<file path="config.mk">
export PLATFORM = asap7
export DESIGN_NAME = axis_demux_4
export DESIGN_NICKNAME = d
export VERILOG_FILES = /design/src/rtl/axis_demux_4.sv
export SDC_FILE = /design/constraint.sdc
export NUM_CORES = 1
export LEC_CHECK = 0
export BUFFER_PORTS_ARGS = -buffer_cell BUFx2_ASAP7_75t_R
export CORE_MARGIN = 1.5
export CORE_UTILIZATION = 49
export CORNER = WC
export CTS_BUF_LIST = BUFx2_ASAP7_75t_R
export DETAILED_ROUTE_END_ITERATION = 8
export GPL_ROUTABILITY_DRIVEN = 0
export PLACE_DENSITY = 0.8
export SLEW_MARGIN = 20
export SYNTH_ARGS = -nofsm -noshare
export SYNTH_HDL_FRONTEND = slang
export SYNTH_SLANG_ARGS = --single-unit
export TNS_END_PERCENT = 100
</file>
<file path="constraint.sdc">
# times in ps, capacitances in fF
create_clock -name clk -period 345 [get_ports clk]
set_input_delay 86.25 -clock clk [delete_from_list [all_inputs] [get_ports clk]]
set_output_delay 86.25 -clock clk [all_outputs]
set_load 3 [all_outputs]
</file>
<file path="src/rtl/axis_demux_4.sv">
// AXI4-Stream 1:4 frame demux: each whole frame goes to the port chosen by select at frame start, or is dropped.
// Latency 1; input tready is registered, and a one-entry skid buffer keeps throughput at one beat per cycle.
module axis_demux_4 #(
  parameter int DATA_WIDTH  = 8,
  parameter int USER_ENABLE = 1,
  parameter int USER_WIDTH  = 1
) (
  input  logic                  clk,
  input  logic                  rst,
  input  logic [DATA_WIDTH-1:0] input_axis_tdata,
  input  logic                  input_axis_tvalid,
  output logic                  input_axis_tready,
  input  logic                  input_axis_tlast,
  input  logic [USER_WIDTH-1:0] input_axis_tuser,
  output logic [DATA_WIDTH-1:0] output_0_axis_tdata,
  output logic                  output_0_axis_tvalid,
  input  logic                  output_0_axis_tready,
  output logic                  output_0_axis_tlast,
  output logic [USER_WIDTH-1:0] output_0_axis_tuser,
  output logic [DATA_WIDTH-1:0] output_1_axis_tdata,
  output logic                  output_1_axis_tvalid,
  input  logic                  output_1_axis_tready,
  output logic                  output_1_axis_tlast,
  output logic [USER_WIDTH-1:0] output_1_axis_tuser,
  output logic [DATA_WIDTH-1:0] output_2_axis_tdata,
  output logic                  output_2_axis_tvalid,
  input  logic                  output_2_axis_tready,
  output logic                  output_2_axis_tlast,
  output logic [USER_WIDTH-1:0] output_2_axis_tuser,
  output logic [DATA_WIDTH-1:0] output_3_axis_tdata,
  output logic                  output_3_axis_tvalid,
  input  logic                  output_3_axis_tready,
  output logic                  output_3_axis_tlast,
  output logic [USER_WIDTH-1:0] output_3_axis_tuser,
  input  logic                  enable,
  input  logic [1:0]            select,
  input  logic                  drop
);

  typedef enum logic {IDLE, ACTIVE} state_t;

  state_t                state, state_next;
  logic [1:0]            select_reg, select_next;
  logic                  drop_reg, drop_next;
  logic                  tready_reg, tready_next;
  logic                  ready_early, port_block;

  logic                  out_valid, skid_valid;
  logic [1:0]            out_port, skid_port;
  logic [DATA_WIDTH-1:0] out_data, skid_data;
  logic                  out_last, skid_last;
  logic [USER_WIDTH-1:0] out_user, skid_user;
  logic [USER_WIDTH-1:0] user_q;

  logic [3:0]            out_ready;
  logic                  out_ready_sel, accept, store_in;

  assign out_ready     = {output_3_axis_tready, output_2_axis_tready,
                          output_1_axis_tready, output_0_axis_tready};
  assign out_ready_sel = out_ready[out_port];
  assign accept        = input_axis_tvalid & tready_reg;
  assign store_in      = accept & ~drop_reg;

  always_ff @(posedge clk or negedge rst) begin
    if (!rst) begin
      state      <= IDLE;
      select_reg <= 2'd0;
      drop_reg   <= 1'b0;
    end else begin
      state      <= state_next;
      select_reg <= select_next;
      drop_reg   <= drop_next;
    end
  end

  always_comb begin
    state_next  = state;
    select_next = select_reg;
    drop_next   = drop_reg;
    case (state)
      IDLE: begin
        if (enable && input_axis_tvalid) begin
          state_next  = ACTIVE;
          select_next = select;
          drop_next   = drop;
        end
      end
      ACTIVE: begin
        if (accept && input_axis_tlast) state_next = IDLE;
      end
      default: state_next = IDLE;
    endcase
  end

  // Beats still held for a different port must leave before the new frame may enter.
  always_comb begin
    ready_early = out_ready_sel | (~skid_valid & (~out_valid | ~input_axis_tvalid));
    port_block  = (out_valid & (out_port != select_next)) |
                  (skid_valid & (skid_port != select_next));
    tready_next = (state_next == ACTIVE) & (drop_next | (ready_early & ~port_block));
  end

  always_ff @(posedge clk or negedge rst) begin
    if (!rst) begin
      tready_reg <= 1'b0;
      out_valid  <= 1'b0;
      out_port   <= 2'd0;
      out_data   <= '0;
      out_last   <= 1'b0;
      out_user   <= '0;
      skid_valid <= 1'b0;
      skid_port  <= 2'd0;
      skid_data  <= '0;
      skid_last  <= 1'b0;
      skid_user  <= '0;
    end else begin
      tready_reg <= tready_next;
      if (!out_valid || out_ready_sel) begin
        if (skid_valid) begin
          out_valid  <= 1'b1;
          out_port   <= skid_port;
          out_data   <= skid_data;
          out_last   <= skid_last;
          out_user   <= skid_user;
          skid_valid <= 1'b0;
        end else begin
          out_valid <= store_in;
          if (store_in) begin
            out_port <= select_reg;
            out_data <= input_axis_tdata;
            out_last <= input_axis_tlast;
            out_user <= input_axis_tuser;
          end
        end
      end else if (store_in) begin
        skid_valid <= 1'b1;
        skid_port  <= select_reg;
        skid_data  <= input_axis_tdata;
        skid_last  <= input_axis_tlast;
        skid_user  <= input_axis_tuser;
      end
    end
  end

  assign user_q            = (USER_ENABLE != 0) ? out_user : '0;
  assign input_axis_tready = tready_reg;

  assign output_0_axis_tvalid = out_valid & (out_port == 2'd0);
  assign output_1_axis_tvalid = out_valid & (out_port == 2'd1);
  assign output_2_axis_tvalid = out_valid & (out_port == 2'd2);
  assign output_3_axis_tvalid = out_valid & (out_port == 2'd3);

  assign output_0_axis_tdata = out_data;
  assign output_1_axis_tdata = out_data;
  assign output_2_axis_tdata = out_data;
  assign output_3_axis_tdata = out_data;
  assign output_0_axis_tlast = out_last;
  assign output_1_axis_tlast = out_last;
  assign output_2_axis_tlast = out_last;
  assign output_3_axis_tlast = out_last;
  assign output_0_axis_tuser = user_q;
  assign output_1_axis_tuser = user_q;
  assign output_2_axis_tuser = user_q;
  assign output_3_axis_tuser = user_q;

endmodule
</file>
==> results.tsv, run 1 <==
stage	metric	value	unit
floorplanning	DIE AREA	111	sq um
detailed_routing	DRC Markers	0	
global_routing	largest net degree at the start of global routing	32	
logic_synthesis	Cell variety after synth	29	
timing	Setup Skew	6.90	ps
clocking	Max H-tree Level	2	
timing	fin crit period	403	ps
logic_synthesis	top-area cell type share of the netlist area	42.5	%
logic_synthesis	Post-Synthesis Cells	214	
logic_synthesis	Top FF cell, synth	DFFASRHQNx1	
logic_synthesis	YS warnings	1	
logic_synthesis	flops & latches, synth	31	
global_routing	gr usage total	6.27	%
floorplanning	Rows	27	
logic_synthesis	leading area contributor after synthesis	DFFASRHQNx1	
pwr	Total Power	563	uW
pwr	Leakage	0.399	uW
clocking	CTS clk-pin slew, worst paths	48	ps
layout	fraction of layout cells with a size suffix above 1	52.9	%
pwr	Sw Share	41.1	%
logic_synthesis	sequential area share after synthesis	42.5	%
logic_synthesis	syn avg cell area	0.129	sq um
placement	DP HPWL	443	microns
detailed_routing	drt wl/cell	1.55	microns
floorplanning	Die X	10.5	microns
detailed_routing	DR vias/cell	5.73	
setup_path	Critical Path RT	259	ps
logic_synthesis	ys async rst share	100	%
setup_path	Setup CP Type	register to output pin	
hold_path	hold depth	2	
setup_path	slowest stage delay, CP	100	ps
setup_path	Reg2Reg Depth	7	
clocking	worst skew pair latency	76	ps
setup_path	Worst Path Arrival	317	ps
placement	post-place setup slack	-31.2	ps
timing	Worst-Margin Slew	203	ps
status	failing checks	negative setup slack	
logic_synthesis	top post-synthesis cells by area	DFFASRHQNx1 (42%), BUFx2 (8.7%), OA21x2 (7.4%)	
global_routing	total gr overflow	0	
layout	Final Non-Filler Cells	368	
detailed_routing	Vias	2108	
global_routing	first-pass GRT wire length	897	microns
setup_path	Worst Path Buf+Inv	4	
pwr	Gate power share	60.7	%
pwr	Net Switching	232	uW
detailed_routing	Detailed Route WL	572	microns
hold_path	worst min-delay path category	primary input to register	
placement	IO buf count	65	
timing	# setup viols final	31	
clocking	root buffer cell	BUFx2	
clocking	TritonCTS clock tree	done	
setup_path	Worst setup EP type	output pin	
timing	fin crit share	117	%
pwr	clock network power share	7.8	%
setup_path	cells along the critical path	BUFx3 -> INVx3 -> BUFx6f -> AND3x1 -> BUFx3	
detailed_routing	drt initial violations	63	
clocking	Clock Path Buffers	2	
pwr	Max IR drop VDD	0.00287	V
logic_synthesis	Post-synth top cells	BUFx2 (33), DFFASRHQNx1 (31), INVx1 (26)	
layout	Layout Nets	334	
setup_path	Crit path depth	5	
layout	Core Util, Final	67.1	%
detailed_routing	Antenna Nets Post-Route	0	
timing	Max Clk Rate	2.48	GHz
clocking	number of CTS-inserted buffers	5	
detailed_routing	First-pass DRT Iterations	3	
pwr	PD cells	15500	mW/mm^2
setup_path	crit start category	register	
floorplanning	IO Pins	66	
setup_path	cell family with most CP delay	buffers and inverters	
timing	Max transition margin	36.5	%
setup_path	CP max stage cell	DFFASRHQNx1	
timing	unrepaired setup endpoints after global routing	yes	
placement	DP Cell Count	346	
run	Max Cap Viol	0	
status	status	finished with violations	
timing	Final WS setup	-57.8	ps
clocking	clock sink count	31	
layout	ANT cells	0	
logic_synthesis	most common cell in the netlist	BUFx2	
floorplanning	Initial Util	50.9	%
layout	Area growth syn-to-layout	31.8	%
setup_path	CP dominant cell by count	BUFx3	
setup_path	critical-path maximum fanout	3	
timing	max-slew violation count	0	
timing	endpoints failing hold	0	
floorplanning	DIE HEIGHT	10.5	microns
logic_synthesis	Mapped Area	27.7	sq um
global_routing	vias in the first global route	1957	
pwr	Sequential Power Share	31.5	%
pwr	internal power	331	uW
floorplanning	core area	54.3	sq um
[logic make-up after synthesis]
logic type | share of synthesized area [%]
buffers and inverters | 17.2
and+or+nand+nor | 21.0
AOI/OAI and AO/OA | 17.9
DFF | 42.5
xor gates and xnor gates | 1.27
other | 0.158
[power by group through the flow]
stage / combinational [uW] / sequential, uW / clock (uW)
2_1_floorplan: 256 / 175 / 0
3_3_place_gp: 308 / 178 / 0
3_5_place_dp: 311 / 179 / 0
4_1_cts: 335 / 173 / 44.4
5_1_grt: 359 / 180 / 47.5
6_report: 342 / 178 / 43.8
[final timing paths]
path | startpoint | slack (ps) | to
setup / recovery | out_port[1] | -58 | output_2_axis_tvalid
hold / removal | input_axis_tdata[0] | 33 | skid_data[0]
setup reg to reg | out_port[0] | -53 | output_0_axis_tdata[2]
hold reg to reg | output_0_axis_tdata[6] | 109 | output_0_axis_tdata[6]
max in group asynchronous | rst | 254 | out_port[0]
min in group asynchronous | rst | 38 | output_0_axis_tdata[3]
[metrics by stage]
| stage | hold slack (ps) | cell area, sq um | TNS (ps) |
|---|---|---|---|
| floorplan | 58.0 | 29.0 | -637 |
| global placement | 82.2 | 34.0 | -547 |
| detailed placement | 83.6 | 34.0 | -668 |
| CTS | 33.0 | 35.7 | -1120 |
| global route | 28.2 | 36.5 | -1690 |
| finish | 33.2 | 36.5 | -1331 |
[layout by cell type (no fill, tap or decap), types with 2 or more instances in the layout]
| cell | synthesis | routed |
|---|---|---|
| INVx2 | 1 | 14 |
| AND2x2 | 3 | 3 |
| AO21x2 | 4 | 4 |
| BUFx2 | 33 | 84 |
| XNOR2x1 | 2 | 2 |
| OAI21x1 | 2 | 2 |
| NOR2x1 | 19 | 16 |
| OR3x1 | 15 | 15 |
| NAND2x1 | 9 | 5 |
| TIEHIx1 | 1 | 31 |
| NAND2x2 | 0 | 4 |
| AND3x1 | 8 | 8 |
| OA21x2 | 20 | 20 |
| DFFASRHQNx1 | 31 | 31 |
| AO21x1 | 16 | 16 |
| NOR2x2 | 0 | 3 |
| BUFx3 | 3 | 20 |
| OR4x1 | 2 | 2 |
| OA211x2 | 5 | 5 |
| INVx1 | 26 | 14 |
| BUFx6f | 3 | 6 |
| AND5x1 | 2 | 2 |
[layer usage]
layer / routed length, microns / part of all wire (%) / vias up / track usage, %
M7: 0 / 0 / - / 0
M6: 0 / 0 / 0 / 0
M5: 41 / 7.2 / 0 / 3.55
M4: 50 / 8.7 / 42 / 1.50
M3: 274 / 48 / 136 / 11.9
M2: 206 / 36 / 1104 / 13.8
M1: - / - / 826 / -
[final cells by class]
class / count / area (sq um)
inverters: 28 / 1.44
clock buffers: 7 / 0.510
clock inverters: 1 / 0.0583
multi-input cells: 113 / 11.5
tie cells: 31 / 1.36
fillers: 299 / 17.9
well taps: 54 / 1.57
flip-flops and latches: 31 / 11.8
repair buffers: 103 / 8.24
[repair_timing]
| item | in CTS | in global routing |
|---|---|---|
| gates resized for setup | 15 | 22 |
| setup buffers | 9 | 2 |
| cloned | 2 | 1 |
| hold buffers | 0 | 0 |
| pin swaps | 3 | 5 |
| endpoints found under the setup margin | 39 | 71 |
(Power assumes the default switching activity.)
==> inputs of run 2 (changes only) <==
- ABC_AREA: default -> 1
- CORE_ASPECT_RATIO: default -> 0.6
==> run 2 against run 1 <==
  * The flow still finishes with violations (negative setup slack)
  * Final area is 6.6% higher
  * Clock skew is 0.11 ps higher
  * Utilization is 3.0 points higher
  * Critical path depth is 1 lower
  * Largest cell class is now multi-input combinational cells
  * Largest power group unchanged
  * Highest routed layer unchanged
==> results.tsv, run 2 <==
stage	metric	value	unit	change
logic_synthesis	leading area contributor after synthesis	DFFASRHQNx1		
clocking	number of CTS-inserted buffers	5		unchanged
layout	Area growth syn-to-layout	36.8	%	
global_routing	total gr overflow	0		unchanged
setup_path	crit start category	register		
clocking	clock sink count	31		unchanged
logic_synthesis	most common cell in the netlist	BUFx2		
timing	unrepaired setup endpoints after global routing	yes		
global_routing	first-pass GRT wire length	981	microns	+9.4%
layout	most frequent cells in the layout	BUFx2 (85), DFFASRHQNx1 (31), TIEHIx1 (31)		
placement	IO buf count	65		unchanged
timing	fin crit period	401	ps	-2.14 ps
logic_synthesis	top post-synthesis cells by area	DFFASRHQNx1 (41%), NOR2x1 (9.5%), BUFx2 (8.5%)		
layout	Core Util, Final	70.1	%	+3.0 points
detailed_routing	WL M2	228	microns	+11%
layout	commonest non-fill, non-tap cell in the layout	BUFx2		
detailed_routing	M3 wire len	286	microns	+4.4%
setup_path	Critical Path RT	259	ps	about the same
pwr	Leakage	0.428	uW	+7.3%
logic_synthesis	Top FF cell, synth	DFFASRHQNx1		
setup_path	Setup CP Type	register to output pin		
logic_synthesis	YS warnings	1		unchanged
clocking	TritonCTS clock tree	done		
setup_path	critical-path maximum fanout	3		unchanged
detailed_routing	DRC Markers	0		unchanged
detailed_routing	drt wl/cell	1.63	microns	+4.7%
logic_synthesis	Post-synth top cells	BUFx2 (33), DFFASRHQNx1 (31), NOR2x1 (31)		
timing	endpoints failing hold	0		unchanged
logic_synthesis	Cell variety after synth	24		-17%
logic_synthesis	Post-Synthesis Cells	223		+4.2%
detailed_routing	DR vias/cell	5.84		+1.9%
detailed_routing	drt initial violations	34		-46%
timing	Worst-Margin Slew	212	ps	+8.18 ps
pwr	PD cells	16800	mW/mm^2	+9.0%
floorplanning	DIE AREA	114	sq um	+3.3%
setup_path	Worst Path Arrival	314	ps	-2 ps
hold_path	worst min-delay path category	primary input to async pin		
clocking	CTS clk-pin slew, worst paths	48	ps	about the same
logic_synthesis	ys async rst share	100	%	unchanged
logic_synthesis	syn avg cell area	0.127	sq um	-1.4%
timing	Final WS setup	-55.6	ps	+2.14 ps
placement	DP HPWL	459	microns	+3.6%
timing	Setup Skew	7.01	ps	+0.112 ps
layout	fill cell count	279		-6.7%
floorplanning	Die X	12.8	microns	+22%
floorplanning	IO Pins	66		unchanged
logic_synthesis	flops & latches, synth	31		unchanged
timing	fin crit share	116	%	-0.62 points
clocking	root buffer cell	BUFx2		
detailed_routing	First-pass DRT Iterations	2		-1
floorplanning	core area	55.4	sq um	+2.0%
detailed_routing	Antenna Nets Post-Route	0		unchanged
timing	Max Clk Rate	2.50	GHz	+0.53%
logic_synthesis	top-area cell type share of the netlist area	41.4	%	-1.1 points
status	status	finished with violations		
pwr	Max IR drop VDD	0.00980	V	+240%
detailed_routing	Detailed Route WL	620	microns	+8.4%
status	failing checks	negative setup slack		
global_routing	vias in the first global route	2063		+5.4%
floorplanning	Rows	21		-22%
logic_synthesis	Mapped Area	28.4	sq um	+2.7%
clocking	worst skew pair latency	77	ps	+2 ps
detailed_routing	Vias	2225		+5.6%
clocking	hold buffer count at cts	0		unchanged
clocking	Max H-tree Level	2		unchanged
timing	# setup viols final	30		-3.2%
detailed_routing	routed wl M4	67	microns	+34%
timing	max-slew violation count	0		unchanged
run	Max Cap Viol	0		unchanged
setup_path	Reg2Reg Depth	9		+2
layout	ANT cells	0		unchanged
global_routing	gr usage total	6.67	%	+0.40 points
timing	Max transition margin	33.9	%	-2.6 points
layout	Layout Nets	359		+7.5%
placement	post-place setup slack	-33.6	ps	-2.43 ps
floorplanning	DIE HEIGHT	8.90	microns	-15%
clocking	Clock Path Buffers	2		unchanged
global_routing	largest net degree at the start of global routing	32		unchanged
layout	fraction of layout cells with a size suffix above 1	53.4	%	+0.53 points
setup_path	Worst setup EP type	output pin		
floorplanning	Initial Util	51.3	%	+0.36 points
logic_synthesis	sequential area share after synthesis	41.4	%	-1.1 points
## run 2: changes by cell type after synthesis, moves of 5 or more
cell     previous run  this run
AO21x1             16        21
NAND2x1             9        17
NOR2x1             19        31
OA211x2             5         0
OA21x2             20        14
OAI21x1             2         7
OR3x1              15         1
## run 2: area by class of cell
class / instances / area [sq um] / area share [%]
Multi-Input combinational cell: 121 / 12.8 / 32.8
Sequential cell: 31 / 11.8 / 30.2
Timing Repair Buffer: 118 / 9.70 / 24.9
Inverter: 30 / 1.53 / 3.94
Tie cell: 31 / 1.36 / 3.49
Tap cell: 42 / 1.22 / 3.15
Clock buffer: 6 / 0.437 / 1.13
Clock inverter: 2 / 0.117 / 0.300
## run 2: kinds of logic (layout without fill, tap and decap cells)
logic type	after synthesis	count (layout)	share of synthesized area (%)
XOR/XNOR	1	1	0.564
AND/OR/NAND/NOR	65	65	22.0
flip-flops	31	31	41.4
AO/OA/AOI/OAI	55	55	19.3
other	1	31	0.154
buffers and inverters	70	156	16.7
## run 2: per-layer routing
| metal | up-vias | part of all wire (%) | GRT usage [%] |
|---|---|---|---|
| M2 | 1149 | 37 | 15.0 |
| M7 | - | 0 | 0 |
| M1 | 864 | - | - |
| M3 | 166 | 46 | 12.5 |
| M4 | 46 | 11 | 2.75 |
| M5 | 0 | 6.0 | 2.34 |
| M6 | 0 | 0 | 0 |
## run 2: worst paths after layout
kind / from / endpoint / slack (ps)
min in group clk: input_axis_tuser / skid_user / 37
worst max-delay path: out_port[1] / output_3_axis_tvalid / -56
worst min register to register: skid_data[3] / skid_data[3] / 106
worst min-delay path: rst / output_0_axis_tuser / 36
worst max register to register: out_port[0] / skid_data[5] / -54
max in group asynchronous: rst / output_0_axis_tdata[5] / 251
## run 2: report_power, final
group	leakage (uW)	switching, uW	internal (uW)	total [uW]
logic	0.344	219	214	434
registers	0.0766	33.4	143	177
clock network	0.00707	29.3	15.0	44.2
## run 2: worst max-delay path: stages (launching register included)
cell,delay [ps]
DFFASRHQNx1,121
INVx3,22
BUFx6f,27
AND3x1,35
BUFx3,31
## run 2: repair_timing
item / in CTS / in global routing
cloned: 4 / 0
pin swaps: 5 / 13
setup buffers: 21 / 5
setup endpoints to repair: 69 / 71
resized for setup: 27 / 32
## run 2: stage by stage
step / setup TNS (ps) / hold slack, ps / std cells / power, uW / cell area [sq um]
3_3_place_gp: -535 / 105 / 346 / 540 / 35.0
6_report: -1394 / 36.2 / 381 / 655 / 38.9
4_1_cts: -1578 / 36.6 / 379 / 636 / 38.1
2_1_floorplan: -826 / 58.0 / 253 / 488 / 30.4
5_1_grt: -1915 / 30.7 / 381 / 678 / 38.9
3_5_place_dp: -681 / 106 / 346 / 545 / 35.0
==> inputs of run 3 (changes only) <==
- CORE_UTILIZATION: 49 -> 40
- PLACE_DENSITY: 0.8 -> 0.68
==> run 3 against run 2 <==
  * The run still ends with negative setup slack unresolved
  * Total power is 0.73% lower
  * Non-clock buffer count increased by 5
  * Sequential share of layout area is 0.18 points lower
  * Wire length increased by 0.16%
  * Largest cell class unchanged
  * Sequential cell count is the same
  * Largest power group unchanged
  * Sequential power barely moved
==> results.tsv, run 3 (synthesis gave the netlist of run 2 again) <==
stage	metric	value	unit	change
status	status	finished with violations		
status	failing checks	negative setup slack		
detailed_routing	drt initial violations	45		+32%
layout	ANT cells	0		unchanged
pwr	internal power	372	uW	-0.12%
placement	DP HPWL	481	microns	+4.7%
setup_path	cell family with most CP delay	buffers and inverters		
timing	Setup Skew	6.95	ps	-0.0593 ps
setup_path	Worst setup EP type	register		
timing	fin crit share	118	%	+2.4 points
layout	most frequent cells in the layout	BUFx2 (107), DFFASRHQNx1 (31), TIEHIx1 (31)		
layout	fraction of layout cells with a size suffix above 1	53.5	%	+0.096 points
clocking	Max H-tree Level	2		unchanged
floorplanning	IO Pins	66		unchanged
clocking	Clock Path Buffers	2		unchanged
clocking	CTS clk-pin slew, worst paths	47	ps	about the same
detailed_routing	drt wl/cell	1.59	microns	-2.2%
detailed_routing	routed wl M4	65	microns	-3.0%
timing	WHS	39.6	ps	+3.48 ps
pwr	Net Switching	277	uW	-1.5%
layout	post-route design area	39.1	sq um	+0.60%
floorplanning	core area	67.4	sq um	+22%
timing	Final WS setup	-63.8	ps	-8.15 ps
setup_path	FF-to-FF Start	out_port[0]		
detailed_routing	Vias	2142		-3.7%
setup_path	Critical Path RT	394	ps	+135 ps
timing	Max transition margin	32.6	%	-1.3 points
clocking	TritonCTS clock tree	done		
pwr	Gate power share	66.0	%	-0.3 points
detailed_routing	Antenna Nets Post-Route	0		unchanged
setup_path	r2r setup slk	-64	ps	-10 ps
clocking	worst skew pair latency	75	ps	-3 ps
global_routing	first-pass GRT wire length	987	microns	+0.61%
pwr	PD cells	16600	mW/mm^2	-1.3%
floorplanning	DIE HEIGHT	9.53	microns	+7.1%
setup_path	Worst Path Arrival	458	ps	+143 ps
floorplanning	Rows	23		+9.5%
global_routing	vias in the first global route	2037		-1.3%
placement	Post-DP Area	35.3	sq um	+0.79%
timing	# setup viols final	31		+3.3%
timing	max-slew violation count	0		unchanged
setup_path	Reg2Reg Depth	9		unchanged
global_routing	gr usage total	5.77	%	-0.90 points
setup_path	crit start category	register		
hold_path	WHS Endpoint	skid_user		
floorplanning	Initial Util	42.2	%	-9.1 points
timing	fin crit period	409	ps	+8.15 ps
hold_path	hold depth	2		
setup_path	Setup CP Type	register to register		
timing	unrepaired setup endpoints after global routing	yes		
detailed_routing	DR vias/cell	5.49		-6.0%
detailed_routing	DRC Markers	0		unchanged
setup_path	Worst R2R End	skid_data[3]		
setup_path	cells along the critical path	BUFx3 -> AND2x4 -> OAI21x1 -> NAND3x1 -> INVx2 -> NAND2x2 -> BUFx6f -> NAND2x1 -> OA21x2		
floorplanning	Die X	13.9	microns	+8.2%
clocking	number of CTS-inserted buffers	5		unchanged
clocking	root buffer cell	BUFx2		
setup_path	CP max stage cell	DFFASRHQNx1		
pwr	Sw Share	42.7	%	-0.35 points
global_routing	largest net degree at the start of global routing	32		unchanged
detailed_routing	WL M2	271	microns	+19%
hold_path	worst min-delay path category	primary input to register		
pwr	Sequential Power Share	27.3	%	+0.3 points
layout	fill cell count	363		+30%
detailed_routing	Detailed Route WL	621	microns	+0.16%
layout	Layout Nets	364		+1.4%
setup_path	Worst Path Buf+Inv	3		unchanged
clocking	clock sink count	31		unchanged
timing	Worst-Margin Slew	216	ps	+4.19 ps
setup_path	critical-path maximum fanout	6		+3
timing	Max Clk Rate	2.45	GHz	-2.0%
setup_path	Crit path depth	9		+5
detailed_routing	First-pass DRT Iterations	2		unchanged
global_routing	total gr overflow	0		unchanged
hold_path	Hold Startpoint	input_axis_tuser		
layout	commonest non-fill, non-tap cell in the layout	BUFx2		
setup_path	crit path from	out_port[0]		
floorplanning	DIE AREA	132	sq um	+16%
detailed_routing	M3 wire len	251	microns	-12%
run	Max Cap Viol	0		unchanged
setup_path	slowest stage delay, CP	104	ps	-17 ps
pwr	Max IR drop VDD	0.0110	V	+12%
pwr	clock network power share	6.6	%	-0.2 points
placement	IO buf count	65		unchanged
pwr	Leakage	0.425	uW	-0.70%
layout	Area growth syn-to-layout	37.6	%	
timing	endpoints failing hold	0		unchanged
[run 3: power by group through the flow]
stage | sequential, uW | combinational [uW] | clock, uW
floorplan | 176 | 312 | 0
global placement | 182 | 361 | 0
detailed placement | 183 | 365 | 0
CTS | 173 | 414 | 43.7
global route | 180 | 450 | 45.8
finish | 178 | 429 | 43.2
[run 3: worst max path at each step]
| stage | endpoint |
|---|---|
| finish | skid_data[3] |
| global route | skid_data[3] |
| CTS | output_3_axis_tvalid |
| detailed placement | skid_user |
| global placement | skid_data[1] |
| floorplan | skid_data[1] |
[run 3: layout make-up]
class | instances | area [sq um] | share of cell area [%]
clock buffer | 6 | 0.437 | 1.12
multi-input combinational | 121 | 12.6 | 32.3
inverter | 30 | 1.53 | 3.91
tie | 31 | 1.36 | 3.47
tap | 46 | 1.34 | 3.43
clock inverter | 2 | 0.117 | 0.298
timing repair buffer | 123 | 9.93 | 25.4
sequential | 31 | 11.8 | 30.1
[run 3: stage by stage]
stage | total power, uW | TNS, ps | cells | setup WS (ps) | utilization [%]
floorplan | 488 | -826 | 253 | -39.7 | -
global placement | 543 | -926 | 353 | -43.3 | 52.4
detailed placement | 548 | -1099 | 353 | -50.4 | 52.4
CTS | 631 | -1561 | 382 | -61.5 | 56.4
global route | 676 | -1975 | 390 | -76.1 | 58.0
finish | 650 | -1642 | 390 | -63.8 | 58.0
[run 3: metal layers]
layer  part of all wire (%)  vias up  global-route usage, %
M5                      5.3        0                   1.79
M3                       40      124                   9.82
M4                       10       33                   2.49
M6                        0        0                      0
M1                        -      874                      -
M7                        0        -                      0
M2                       44     1111                   14.2
[run 3: timing repair]
action	in CTS	in global routing
gates resized for setup	26	19
hold buffers	0	0
setup endpoints to repair	71	72
pin swaps	2	4
gates cloned	4	0
setup buffers	17	8
